File: src/rtl/xspi_os_phy_master.sv
// Host-side octal-SPI PHY: drives SCK/CE#/SIO one transaction segment at a time.
// Segments chain under a single CE# assertion until one is flagged last.
`timescale 1ns/1ps
module xspi_os_phy_master #(
  parameter int unsigned CYCLE_COUNT_BITS = 6,
  parameter int unsigned CLKDIV           = 2
) (
  input  logic                        clk_i,
  input  logic                        rst_ni,
  input  logic                        txnstart_i,
  input  logic [CYCLE_COUNT_BITS-1:0] txnbc_i,
  input  logic [1:0]                  txnmode_i,
  input  logic                        txndir_i,
  input  logic                        txnlast_i,
  input  logic [31:0]                 txndata_i,
  output logic                        ready_o,
  output logic                        txndone_o,
  output logic                        txnerr_o,
  output logic [31:0]                 txndata_o,
  output logic                        sck_o,
  output logic                        sce_o,
  output logic [7:0]                  sio_o,
  input  logic [7:0]                  sio_i,
  output logic                        sio_oe_o
);

  localparam int unsigned DIV_W  = (CLKDIV > 1) ? $clog2(CLKDIV) : 1;
  localparam int unsigned BITS_W = CYCLE_COUNT_BITS + 3;
  localparam logic [DIV_W-1:0] DIV_MAX = DIV_W'(CLKDIV - 1);

  typedef enum logic [2:0] {
    S_IDLE, S_LOW, S_HIGH, S_WAIT, S_HOLD, S_DESEL
  } state_e;

  state_e                      state_q, state_d;
  logic [DIV_W-1:0]            div_q, div_d;
  logic [CYCLE_COUNT_BITS-1:0] cyc_q, cyc_d;
  logic [31:0]                 shreg_q, shreg_d;
  logic [31:0]                 rdata_q, rdata_d;
  logic [1:0]                  mode_q, mode_d;
  logic                        dir_q, dir_d, last_q, last_d;
  logic                        sck_q, sck_d, sce_q, sce_d, oe_q, oe_d;
  logic                        done_q, done_d, err_q, err_d, ready_q, ready_d;
  logic [7:0]                  sio_q, sio_d;

  // Data leaves MSB-first; within a cycle the higher bit sits on the higher lane.
  function automatic logic [7:0] lanes_out(input logic [31:0] s, input logic [1:0] m);
    case (m)
      2'd0:    return {7'b0, s[31]};
      2'd1:    return {6'b0, s[31:30]};
      2'd2:    return {4'b0, s[31:28]};
      default: return s[31:24];
    endcase
  endfunction

  // x1 reads arrive on lane 1, the wider modes on lanes [w-1:0].
  function automatic logic [7:0] lanes_in(input logic [7:0] p, input logic [1:0] m);
    case (m)
      2'd0:    return {7'b0, p[1]};
      2'd1:    return {6'b0, p[1:0]};
      2'd2:    return {4'b0, p[3:0]};
      default: return p;
    endcase
  endfunction

  function automatic logic [31:0] shift_lanes(input logic [31:0] s, input logic [1:0] m);
    case (m)
      2'd0:    return {s[30:0], 1'b0};
      2'd1:    return {s[29:0], 2'b0};
      2'd2:    return {s[27:0], 4'b0};
      default: return {s[23:0], 8'b0};
    endcase
  endfunction

  logic              accept, reject;
  logic [BITS_W-1:0] req_bits;
  logic [5:0]        lsh;
  logic [31:0]       load_data, sampled;

  assign accept    = txnstart_i && ((state_q == S_IDLE) || (state_q == S_WAIT));
  assign req_bits  = BITS_W'(txnbc_i) << txnmode_i;
  assign reject    = (txnbc_i == '0) || (req_bits > BITS_W'(32));
  assign lsh       = 6'd32 - req_bits[5:0];
  assign load_data = txndata_i << lsh;
  assign sampled   = shift_lanes(shreg_q, mode_q) | {24'b0, lanes_in(sio_i, mode_q)};

  // NOTE: every _d gets its hold value first so no path through the case leaves a latch.
  always_comb begin
    state_d = state_q;
    div_d   = div_q;
    cyc_d   = cyc_q;
    shreg_d = shreg_q;
    rdata_d = rdata_q;
    mode_d  = mode_q;
    dir_d   = dir_q;
    last_d  = last_q;
    sck_d   = sck_q;
    sce_d   = sce_q;
    oe_d    = oe_q;
    sio_d   = sio_q;
    done_d  = 1'b0;
    err_d   = 1'b0;
    unique case (state_q)
      S_IDLE, S_WAIT: begin
        if (accept && reject) begin
          err_d = 1'b1;
        end else if (accept) begin
          state_d = S_LOW;
          div_d   = DIV_MAX;
          cyc_d   = txnbc_i;
          mode_d  = txnmode_i;
          dir_d   = txndir_i;
          last_d  = txnlast_i;
          sce_d   = 1'b0;
          if (txndir_i) begin
            shreg_d = '0;
            oe_d    = 1'b0;
            sio_d   = '0;
          end else begin
            shreg_d = shift_lanes(load_data, txnmode_i);
            oe_d    = 1'b1;
            sio_d   = lanes_out(load_data, txnmode_i);
          end
        end
      end
      S_LOW: begin
        if (div_q == '0) begin
          state_d = S_HIGH;
          sck_d   = 1'b1;
          div_d   = DIV_MAX;
        end else begin
          div_d = div_q - DIV_W'(1);
        end
      end
      S_HIGH: begin
        if (div_q == '0) begin
          sck_d = 1'b0;
          div_d = DIV_MAX;
          if (dir_q) shreg_d = sampled;
          if (cyc_q == CYCLE_COUNT_BITS'(1)) begin
            done_d  = 1'b1;
            oe_d    = 1'b0;
            sio_d   = '0;
            state_d = last_q ? S_HOLD : S_WAIT;
            if (dir_q) rdata_d = sampled;
          end else begin
            cyc_d   = cyc_q - CYCLE_COUNT_BITS'(1);
            state_d = S_LOW;
            if (!dir_q) begin
              sio_d   = lanes_out(shreg_q, mode_q);
              shreg_d = shift_lanes(shreg_q, mode_q);
            end
          end
        end else begin
          div_d = div_q - DIV_W'(1);
        end
      end
      S_HOLD: begin
        if (div_q == '0) begin
          state_d = S_DESEL;
          sce_d   = 1'b1;
          div_d   = DIV_MAX;
        end else begin
          div_d = div_q - DIV_W'(1);
        end
      end
      default: begin
        if (div_q == '0) state_d = S_IDLE;
        else             div_d   = div_q - DIV_W'(1);
      end
    endcase
    ready_d = (state_d == S_IDLE) || (state_d == S_WAIT);
  end

  // NOTE: state registers use non-blocking assignment so every flop samples pre-edge values.
  always_ff @(posedge clk_i) begin
    if (!rst_ni) begin
      state_q <= S_IDLE;
      div_q   <= '0;
      cyc_q   <= '0;
      shreg_q <= '0;
      rdata_q <= '0;
      mode_q  <= '0;
      dir_q   <= 1'b0;
      last_q  <= 1'b0;
      sck_q   <= 1'b0;
      sce_q   <= 1'b1;
      oe_q    <= 1'b0;
      sio_q   <= '0;
      done_q  <= 1'b0;
      err_q   <= 1'b0;
      ready_q <= 1'b1;
    end else begin
      state_q <= state_d;
      div_q   <= div_d;
      cyc_q   <= cyc_d;
      shreg_q <= shreg_d;
      rdata_q <= rdata_d;
      mode_q  <= mode_d;
      dir_q   <= dir_d;
      last_q  <= last_d;
      sck_q   <= sck_d;
      sce_q   <= sce_d;
      oe_q    <= oe_d;
      sio_q   <= sio_d;
      done_q  <= done_d;
      err_q   <= err_d;
      ready_q <= ready_d;
    end
  end

  assign ready_o   = ready_q;
  assign txndone_o = done_q;
  assign txnerr_o  = err_q;
  assign txndata_o = rdata_q;
  assign sck_o     = sck_q;
  assign sce_o     = sce_q;
  assign sio_o     = sio_q;
  assign sio_oe_o  = oe_q;

endmodule

File: config.mk
export PLATFORM = ihp-sg13g2
export DESIGN_NAME = xspi_os_phy_master
export DESIGN_NICKNAME = d
export VERILOG_FILES = /design/src/rtl/xspi_os_phy_master.sv
export SDC_FILE = /design/constraint.sdc
export NUM_CORES = 1
export LEC_CHECK = 0
export ABC_CLOCK_PERIOD_IN_PS = 3300
export BUFFER_PORTS_ARGS = -buffer_cell sg13g2_buf_4
export CORE_ASPECT_RATIO = 1.25
export CORE_UTILIZATION = 40
export DETAILED_ROUTE_END_ITERATION = 8
export GPL_TIMING_DRIVEN = 0
export PLACE_DENSITY_LB_ADDON = 0.08
export SLEW_MARGIN = 15
export SYNTH_ARGS = -nofsm -noshare
export SYNTH_HDL_FRONTEND = slang
export SYNTH_SLANG_ARGS = --single-unit
export TNS_END_PERCENT = 1
File: constraint.sdc
create_clock -name clk_i -period 3.3 [get_ports clk_i]
set_input_delay 0 -clock clk_i [delete_from_list [all_inputs] [get_ports clk_i]]
set_output_delay 0 -clock clk_i [all_outputs]
set_load 0.05 [all_outputs]
# After elaboration in Yosys (flattened, before gate mapping)
# Index checks and enable logic that the tools add are counted.
# classes
muxes	53
n_lt_le_gt_ge	1
n_div	0
eq_ne	18
n_reduce_logical	26
bitwise	5
multipliers	0
shifts	2
add_sub_neg	3
# op_table
operator	count
2-to-1 mux 32 bit	7
one-hot mux 32 bit (3 select lines)	2
one-hot mux 8 bit (3 select lines)	3
one-hot mux 32 bit (2 select lines)	1
2-to-1 mux 8 bit	6
OR 32 x 8 -> 32 bit	1
left shift 32 x 6 -> 32 bit	1
2-to-1 mux 3 bit	8
2-to-1 mux 6 bit	4
one-hot mux 8 bit (2 select lines)	1
2-to-1 mux 1 bit	15
AND reduction 5 bit	3
inequality test 2 bit, second input constant	7
one-hot mux 3 bit (4 select lines)	1
one-hot mux 6 bit (2 select lines)	1
AND reduction 4 bit	3
== test 3 x 2 -> 1 bit, second input constant	3
greater-than comparator 9 x 6 -> 1 bit, second input constant	1
left shift 6 x 2 -> 9 bit	1
one-hot mux 1 bit (2 select lines)	4
== test 6 x 1 -> 1 bit, second input constant	1
zero test 3 bit	2
zero test 6 bit	1
AND reduction 3 bit	2
16 further kinds	29
# totals
word_cells	123
inputBits	53
mem_count	0
ram_bits	0
romBits	0
regBits	92
output_inout_bits	46
latch_bits	0

# Depth between registers and ports, before layout
# Gate-level depths: netlist of the first run.
# logic_depth
word_depth	8
ltp_mapped	14
depth_no_buf	9

# Worst setup path after synthesis of the first run
# Ideal clock, no wire load.
# synth_timing
path_type	register to register
start	register mode_q[0]
end	register shreg_q[11]
path_buffers	4
t_required_ps	3174
setup_time_ps	126
synth_period_minus_slack_ps	1538
arrival_time_ps	1412
path_slack_ps	1762
stages_incl_launch_ff	8
cell_sequence	dfrbpq_1 > buf_1 > buf_2 > buf_2 > buf_1 > mux4_1 > a22oi_1 > a21oi_1
# synth_via
elab_chain_cells	8
# synth_rtl
item	line_no	source
start: declaration	40	logic [1:0] mode_q, mode_d;
start signal: assignment	199	mode_q <= mode_d;
== test 2 bit (tied with other cells)	67	case (m)
one-hot mux 32 bit (3 select lines) (*)	67	
OR 32 x 8 -> 32 bit	85	assign sampled = shift_lanes(shreg_q, mode_q) | {24'b0, lanes_in(sio_i, mode_q)};
2-to-1 mux 32 bit	139	if (dir_q) shreg_d = sampled;
2-to-1 mux 32 bit	149	if (!dir_q) begin
2-to-1 mux 32 bit (*)	140	if (cyc_q == CYCLE_COUNT_BITS'(1)) begin
2-to-1 mux 32 bit (*)	136	if (div_q == '0) begin
one-hot mux 32 bit (2 select lines) (*)	103	unique case (state_q)
end signal: assignment	197	shreg_q <= shreg_d;
end: declaration	38	logic [31:0] shreg_q, shreg_d;
# Every way passes the cells marked *; elsewhere a longest branch is shown, timed or not. The select of a mux whose other input is x is not followed.
# A chain may end at the register's enable or synchronous reset.

# Worst setup path in the final report of the first run
# layout_timing
start	input port txnmode_i[0]
end	register shreg_q[31]
# layout_via
elab_chain_cells	8
# layout_rtl
item	line_no	source
start: declaration	12	input logic [1:0] txnmode_i,
left shift 6 x 2 -> 9 bit	81	assign req_bits = BITS_W'(txnbc_i) << txnmode_i;
subtractor 6 bit	83	assign lsh = 6'd32 - req_bits[5:0];
left shift 32 x 6 -> 32 bit	84	assign load_data = txndata_i << lsh;
one-hot mux 32 bit (3 select lines)	67	
2-to-1 mux 32 bit	115	if (txndir_i) begin
2-to-1 mux 32 bit	107	end else if (accept) begin
2-to-1 mux 32 bit	105	if (accept && reject) begin
one-hot mux 32 bit (2 select lines)	103	
# Parallel ways exist; a longest one is shown, timed or not. The select of a mux whose other input is x is not followed.

==> impl_metrics.ini, run 1 <==
[clocking]
clk-insertion-delay-late_ns = 0.30
cts.htree.levels = 4
clkSlewWorstSetupHoldPaths_ns = 0.03
ctsLongestPathBuffers = 2
tritoncts_sink_count = 92
cts_repair_resize_count = 0
tritoncts_clock_tree = done
numCtsBuffers = 17
cts_root_buf = buf_8

[layout]
synthToLayoutAreaGrowth_pct = 21.2
fill_cells = 2561
antenna_diodes = 0
share_of_final_layout_standard_cells_stronger_than_drive_strength_1_pct = 13.2
finish.instance_area_um2 = 20300
nets = 1529
layout.core_utilization_pct = 49.0

[grt]
grt_start_max_net_pins = 17
antenna_found_initial = 0
globalRouteOverflowTotal = 0
grtUsageTotal_pct = 12.6
grt_first_pass_wirelength_um = 79900
vias_in_the_first_global_route = 10400

[yosys]
synthesis.instances = 1176
synth_ff_type = dfrbpq_1
ys_seq_elements = 92
cell_with_the_most_instances_after_synthesis = o21ai_1
synth.avg_cell_area_um2 = 14.2
dominant_combinational_cell_family_by_area_after_synthesis = simple AND/OR/NAND/NOR gates
ys_top_cells_by_count = 109 x o21ai_1, 108 x nor2_1, 104 x a21oi_1, 92 x dfrbpq_1, 87 x nand2_1
synth_compound_gate_area_share_pct = 22.2
synthDominantCellAreaShare_pct = 26.9
simple_gate_area_share_of_the_yosys_netlist_pct = 23.8
post-synth-top-area-cell = dfrbpq_1
post_synth_xor_area_fraction_pct = 0.260
post_synth_design_cell_area_um2 = 16700
share_of_the_yosys_chip_area_belonging_to_registers_pct = 26.9
yosysWarnings = 1
yosysUniqueCellTypes = 42
yosys-mux-area-fraction_pct = 17.2
post_synth_main_area_contributors = dfrbpq_1 27%, mux4_1 12%, o21ai_1 5.9%

[route]
route.detailed.wl_per_inst_um = 37.2
postRouteAntennaNets = 0
detail_route.first_pass.iterations = 5
route.vias.total = 10600
drc_errors = 0
route.layer.metal2.wl_um = 26000
detailroute.wirelength.metal3_um = 21800
routed_wirelength_um = 54900
post_drt_via_cell_ratio = 7.16
metal4_length_um = 7120
drt_first_iter_violations = 1125

[critical_path]
critical_path.max_fanout = 8
worst-endpoint-required_ns = 3.47
critical_path_cell_count = 17
crit_top_cell = buf_1
crit_path_max_incr_delay_ns = 0.42
timing.setup.critical_path_class = primary input to register
rrSetupSlack_ns = 0.84
slowest_library_cell_on_the_worst_path = a221oi_1
top_cell_family_by_delay_on_the_critical_path = buffers and inverters
worst-path-buf-inv = 9
worst_r2r_path_depth = 13
series_of_cell_instances_along_the_critical_path = buf_4 -> buf_16 -> buf_1 -> buf_8 -> buf_1 -> nor2b_2 -> nand2_2 -> buf_4 -> buf_1 -> buf_4 -> buf_1 -> mux4_1 -> mux4_1 -> a221oi_1 -> nor2_1 -> a221oi_1 -> a21oi_1
critical_path.endpoint_type = register
crit_arrival_ns = 3.04
kind_of_start_point_of_the_critical_path = primary input

[die]
die_h_um = 264
ioPinCount = 99
die_footprint_um2 = 57500
floorplan.tapcells = 0
fp-row-count = 60
initial_utilization_pct = 40.5
die_w_um = 218
core_area_um2 = 41400

[pwr]
total_power_per_unit_cell_area_nw_per_um2 = 185
power.static_leakage_nw = 1420
total_power_w = 0.00375
worst_ir_drop_vdd_uv = 3150

[outcome]
violations = fanout limit
outcome = complete, but fails checks

[timing]
fanout_violations = 1
timing.final.crit_share_pct = 86.8
final.setup.tns_ns = 0
clock.fmax_ghz = 0.349
setup-violations-final = 0
worst_pin_slew_ns = 0.599
final_period_minus_worst_setup_slack_ns = 2.86
worst_clock_skew_ns = 0.00938
final_max_slew_viol_count = 0
worst_slack_ns = 0.436
finalHoldViolCount = 0
rsz0062_at_grt = no
timing.slew.headroom_pct = 76.1

[min_path]
min_path_cells = 4
hold_path_class = primary input to register

[place]
placedInstanceArea_um2 = 19400
place_congestion = 0.575
dp_hpwl_um = 46000
port_buffers = 91
placement.setup.worst_slack_ns = 0.167

[run]
maxCapViolCount = 0
tightest hold or removal path, stage by stage:
cell and delay (ns):
buf_4 0.07, a21o_1 0.10, a22oi_1 0.09, nor2_1 0.04
final cells by class:
| cell class | count | area, µm² | area share (%) |
|---|---|---|---|
| tie cells | 92 | 668 | 3.29 |
| clock buffers | 17 | 749 | 3.69 |
| repair buffers | 190 | 2110 | 10.4 |
| inverters | 33 | 181 | 0.894 |
| flip-flops and latches | 92 | 4510 | 22.2 |
| multi-input cells | 913 | 10600 | 52.3 |
| clock inverters | 4 | 21.8 | 0.107 |
| plain buffers | 137 | 1430 | 7.04 |
metrics by stage:
step | std cells | hold slack [ns]
floorplan | 1267 | 0.0938
global placement | 1358 | 0.203
detailed placement | 1449 | 0.207
CTS | 1478 | 0.0167
global route | 1478 | 0.0136
finish | 1478 | 0.0398
cell families after synthesis:
kind of cell,count (synthesis)
DFF,92
and+or+nand+nor,455
xor gates and xnor gates,3
other,1
muxes,100
buffers and inverters,170
AOI/OAI and AO/OA,355
routing by layer:
| metal | part of all wire [%] | track usage [%] | vias to the layer above |
|---|---|---|---|
| Metal4 | 13 | 3.19 | 4 |
| Metal5 | 0.031 | 0 | - |
| Metal1 | - | - | 4922 |
| Metal2 | 47 | 32.6 | 5004 |
| Metal3 | 40 | 17.0 | 647 |
cell usage in the layout, fill, tap and decap left out, drive strengths merged:
cell / instances
nand4: 5
or2: 8
nand3: 33
dfrbpq: 92
and2: 26
nand2: 91
nor4: 8
xnor2: 1
and4: 3
nand2b: 29
a21o: 29
or3: 8
mux4: 53
a21oi: 107
mux2: 47
nand3b: 4
buf: 336
and3: 15
inv: 37
o21ai: 109
a221oi: 47
a22oi: 63
nor3: 61
or4: 2
tiehi: 92
nor2: 113
dlygate4sd3: 8
xor2: 2
nor2b: 49
what timing repair did:
| action | CTS | global route |
|---|---|---|
| endpoints found under the hold margin | 9 | 0 |
| setup buffers | 0 | 0 |
| hold buffers | 8 | 0 |
worst paths after layout:
| path | start | endpoint |
|---|---|---|
| max | txnmode_i[0] | shreg_q[31] |
| min | txnbc_i[5] | cyc_q[5] |
| max reg2reg | state_q[2] | shreg_q[20] |
| min reg2reg | txndata_o[30] | txndata_o[30] |
registers in the layout, summed over array words and instances, names as in the netlist:
register,cells
txndone_o,1
txnerr_o,1
sce_o,1
ready_o,1
dir_q,1
cyc_q,6
mode_q,2
state_q,3
last_q,1
sio_o,8
shreg_q,32
sio_oe_o,1
sck_o,1
div_q,1
txndata_o,32
where the power goes:
group	internal (W)	switching, W
registers	0.00158	0.0000235
clock network	0.000729	0.000372
logic	0.000415	0.000627
total	0.00273	0.00102
Note: power is estimated with default switching activity, not from simulation.
==> run 2, diff against run 1 <==
- CORE_UTILIZATION: 40 -> 50
- SLEW_MARGIN: 15 -> 10
==> run 2 against run 1 <==
Compared with the run above: the run still ends with fanout limit unresolved; hold slack lost 0.0071 ns; fmax up 2.2%; die area down 17%; register-to-register slack improved by 0.09 ns; total power down 0.74%; sequential share of layout area hardly changed; sequential cell count stayed put; cell count shrank 0.14%.
==> impl_metrics.ini, run 2 (same netlist as run 1, synthesis figures left out) <==
[layout]
antenna_diodes = 0
fill_cells = 1794
synthToLayoutAreaGrowth_pct = 21.0
share_of_final_layout_standard_cells_stronger_than_drive_strength_1_pct = 13.2
mostFrequentLayoutCell = buf_1
layout_common_cells = 163 x buf_1, 109 x o21ai_1, 108 x nor2_1, 105 x buf_4, 104 x a21oi_1
multiInputGateArea_um2 = 10600
regArea_um2 = 4510
nets = 1527

[clocking]
cts_repair_resize_count = 0
tritoncts_clock_tree = done
cts.htree.levels = 4
ctsLongestPathBuffers = 2
tritoncts_sink_count = 92
clk-insertion-delay-late_ns = 0.31
numCtsBuffers = 17
clkSlewWorstSetupHoldPaths_ns = 0.03
postCtsSetupBuffers = 0
cts_root_buf = buf_8

[critical_path]
timing.setup.critical_path_class = primary input to register
crit_arrival_ns = 2.99
slowest_library_cell_on_the_worst_path = a221oi_1
series_of_cell_instances_along_the_critical_path = buf_4 -> buf_16 -> buf_1 -> buf_8 -> buf_1 -> nor2b_2 -> nand2_2 -> buf_4 -> buf_1 -> buf_4 -> buf_1 -> mux4_1 -> mux4_1 -> a221oi_1 -> nor2_1 -> a221oi_1 -> a21oi_1
top_cell_family_by_delay_on_the_critical_path = buffers and inverters
worst-endpoint-required_ns = 3.48
critical_path.endpoint_type = register
kind_of_start_point_of_the_critical_path = primary input
critical_path.max_fanout = 8
crit_top_cell = buf_1
worst-path-buf-inv = 9
crit_path_max_incr_delay_ns = 0.36

[outcome]
violations = fanout limit
outcome = complete, but fails checks

[grt]
vias_in_the_first_global_route = 10300
grt_start_max_net_pins = 17
grtUsageTotal_pct = 14.1
antenna_found_initial = 0
grt_first_pass_wirelength_um = 75900
globalRouteOverflowTotal = 0

[die]
initial_utilization_pct = 51.2
fp-row-count = 53
core_area_um2 = 32700
die_h_um = 240
floorplan.tapcells = 0
die_w_um = 199
die_footprint_um2 = 47600
ioPinCount = 99

[min_path]
hold_path_class = primary input to register

[route]
metal4_length_um = 7600
routed_wirelength_um = 51200
route.vias.total = 10800
post_drt_via_cell_ratio = 7.29
route.detailed.wl_per_inst_um = 34.7
drc_errors = 0
top_layer_used = Metal5
detailroute.wirelength.metal3_um = 19900
detail_route.first_pass.iterations = 5
route.layer.metal2.wl_um = 23600
postRouteAntennaNets = 0
drt_first_iter_violations = 1069

[timing]
finalHoldViolCount = 0
worst_pin_slew_ns = 0.569
final.setup.tns_ns = 0
timing.slew.headroom_pct = 77.3
worst_slack_ns = 0.499
timing.final.crit_share_pct = 84.9
final_period_minus_worst_setup_slack_ns = 2.80
setup-violations-final = 0
clock.fmax_ghz = 0.357
fanout_violations = 1
final_max_slew_viol_count = 0
hold_ws_ns = 0.0328
rsz0062_at_grt = no
worst_clock_skew_ns = 0.0280

[pwr]
power.static_leakage_nw = 890
worst_ir_drop_vdd_uv = 5380
total_power_per_unit_cell_area_nw_per_um2 = 184

[place]
dp_hpwl_um = 42700
port_buffers = 91
placement.setup.worst_slack_ns = 0.179
place_congestion = 0.606

[run]
maxCapViolCount = 0
==> run 2: final cells by class <==
cell class | count | area share (%)
Inverter | 33 | 0.896
Buffer | 137 | 7.05
Timing Repair Buffer | 188 | 10.3
Sequential cell | 92 | 22.3
Clock inverter | 4 | 0.107
Clock buffer | 17 | 3.70
Tie cell | 92 | 3.30
Multi-Input combinational cell | 913 | 52.4
==> run 2: where the power goes <==
part	switching, W	internal, W
Sequential	0.0000229	0.00158
Clock	0.000360	0.000730
Combinational	0.000613	0.000414
==> run 2: routing by layer <==
metal / vias to the layer above / GRT usage (%)
Metal1: 4926 / -
Metal3: 810 / 19.0
Metal4: 18 / 3.60
Metal5: - / 0
Metal2: 5007 / 36.0
==> run 2: final timing paths <==
path / from / endpoint / slack [ns] / depth (start not counted)
worst max register to register: mode_q[0] / shreg_q[11] / 0.93 / 10
worst min-delay path: sio_i[7] / txndata_o[7] / 0.03 / 4
worst min register to register: txndata_o[31] / txndata_o[31] / 0.31 / 2
worst max-delay path: txnmode_i[0] / shreg_q[31] / 0.50 / 17
==> run 2: worst reg2reg max path, delay by kind of cell, from the launching register on <==
family	cells	stage delay, ns
buffers and inverters	7	1.52
multiplexers	1	0.34
AO/OA/AOI/OAI	2	0.21
flip-flops	1	0.18
==> run 2: repair_timing <==
| action | 4_1_cts | 5_1_grt |
|---|---|---|
| endpoints found under the hold margin | 7 | 0 |
| hold buffers | 6 | 0 |
| endpoints found under the setup margin | 0 | 0 |
==> run 2: stage by stage <==
step / cell area, µm² / instances / util, % / total power [W]
after floorplan: 17400 / 1267 / - / 0.00228
after global placement: 18700 / 1358 / 57.3 / 0.00256
after detailed placement: 19400 / 1449 / 59.3 / 0.00261
after CTS: 20300 / 1476 / 61.9 / 0.00371
after global routing: 20300 / 1476 / 61.9 / 0.00386
final: 20300 / 1476 / 61.9 / 0.00372
==> run 3, diff against run 2 <==
- ABC_CLOCK_PERIOD_IN_PS: 3300 -> 2400
- clock period: 3.3 -> 2.4 ns (I/O delays scaled with it)
==> run 3 against run 2 <==
Compared with the run above: routed wire length decreased by 0.16%; sequential cell count is the same; count of clock-buffer cells in the layout unchanged; non-clock buffer count up 6; cell count rose by 0.41%; utilization grew 0.19 points; via count barely moved; the run still ends with fanout limit unresolved.
==> impl_metrics.ini, run 3 (same netlist as run 1, synthesis figures left out) <==
[outcome]
outcome = complete, but fails checks
violations = fanout limit

[die]
die_footprint_um2 = 47600
core_area_um2 = 32700
ioPinCount = 99
die_w_um = 199
initial_utilization_pct = 51.2
floorplan.tapcells = 0
die_h_um = 240
fp-row-count = 53

[route]
detail_route.first_pass.iterations = 5
drt_first_iter_violations = 1024
postRouteAntennaNets = 0
drc_errors = 0
route.detailed.wl_per_inst_um = 34.5
routed_wirelength_um = 51100
post_drt_via_cell_ratio = 7.25
route.vias.total = 10800

[clocking]
cts_root_buf = buf_8
tritoncts_sink_count = 92
clkSlewWorstSetupHoldPaths_ns = 0.03
cts.htree.levels = 4
numCtsBuffers = 17
tritoncts_clock_tree = done
ctsLongestPathBuffers = 2
clk-insertion-delay-late_ns = 0.31

[place]
place_congestion = 0.606
placedInstanceArea_um2 = 19400
numPlacedInstances = 1449
port_buffers = 91
dp_hpwl_um = 42700

[layout]
stdcell_count = 1482
fill_cells = 1793
layout_common_cells = 160 x buf_1, 109 x o21ai_1, 107 x nor2_1, 105 x buf_4, 104 x a21oi_1
antenna_diodes = 0
mostFrequentLayoutCell = buf_1
nets = 1533
synthToLayoutAreaGrowth_pct = 21.3
share_of_final_layout_standard_cells_stronger_than_drive_strength_1_pct = 13.8
finish.instance_area_um2 = 20300

[timing]
final_period_minus_worst_setup_slack_ns = 2.37
fanout_violations = 1
final_max_slew_viol_count = 0
timing.slew.headroom_pct = 78.2
finalHoldViolCount = 0
timing.final.crit_share_pct = 98.6
rsz0062_at_grt = yes
setup-violations-final = 0
final.setup.tns_ns = 0
clock.fmax_ghz = 0.423
worst_clock_skew_ns = 0.0262
worst_pin_slew_ns = 0.547

[pwr]
power.static_leakage_nw = 886
worst_ir_drop_vdd_uv = 7540
total_power_per_unit_cell_area_nw_per_um2 = 253

[critical_path]
crit_arrival_ns = 2.53
kind_of_start_point_of_the_critical_path = primary input
worst-endpoint-required_ns = 2.57
rrSetupSlack_ns = 0.10
timing.setup.critical_path_class = primary input to register
critical_path.max_fanout = 8
critical_path.endpoint_type = register

[grt]
grt_start_max_net_pins = 17
vias_in_the_first_global_route = 10300
grtUsageTotal_pct = 14.1
antenna_found_initial = 0
globalRouteOverflowTotal = 0
grt_first_pass_wirelength_um = 75900

[min_path]
hold_path_class = primary input to register

[run]
maxCapViolCount = 0
[run 3: per-stage QoR]
stage	hold WS [ns]	total power, W	util (%)	worst slack (ns)
after floorplan	0.0938	0.00314	-	0.862
after global placement	0.201	0.00353	57.3	0.311
after detailed placement	0.205	0.00359	59.3	-0.721
after CTS	0.00192	0.00511	62.0	0.0333
after global routing	0.0105	0.00532	62.1	-0.0684
final	0.0323	0.00513	62.1	0.0334
[run 3: final timing paths]
| path | depth (start not counted) | startpoint | end |
|---|---|---|---|
| hold / removal | 4 | sio_i[1] | txndata_o[0] |
| hold reg to reg | 2 | txndata_o[31] | txndata_o[31] |
| setup / recovery | 17 | txnmode_i[0] | shreg_q[29] |
| setup reg to reg | 13 | state_q[2] | shreg_q[31] |
[run 3: area by class of cell]
type | instances | area, µm² | share of cell area [%]
multi-input cells | 913 | 10600 | 52.3
flip-flops and latches | 92 | 4510 | 22.2
repair buffers | 194 | 2140 | 10.5
plain buffers | 137 | 1430 | 7.03
clock buffers | 17 | 749 | 3.69
tie cells | 92 | 668 | 3.29
inverters | 33 | 181 | 0.893
clock inverters | 4 | 21.8 | 0.107
[run 3: routing by layer]
layer	GRT usage [%]	routed length [µm]
Metal4	3.66	7890
Metal3	19.0	19800
Metal2	36.0	23300
Metal5	0	52
[run 3: report_power, final]
group          internal, W  total [W]  switching, W
registers          0.00218    0.00221     0.0000313
logic             0.000577    0.00142      0.000845
clock network      0.00100    0.00150      0.000496
total              0.00376    0.00513       0.00137
[run 3: what timing repair did]
action,4_1_cts,5_1_grt
setup buffers,3,3
hold buffers,6,0
gates resized for setup,3,3
endpoints found under the setup margin,21,9
pin swaps,2,2
hold endpoints to repair,7,0
[run 3: critical path, cell delays in order]
cell	delay (ns)
buf_4	0.08
buf_16	0.07
buf_1	0.21
nor2b_1	0.33
a22oi_1	0.11
o21ai_1	0.07
buf_4	0.17
buf_8	0.09
buf_1	0.19
buf_8	0.13
buf_1	0.18
nand3_1	0.13
a221oi_1	0.32
a21oi_1	0.09
o21ai_1	0.09
a21oi_1	0.13
a221oi_1	0.15
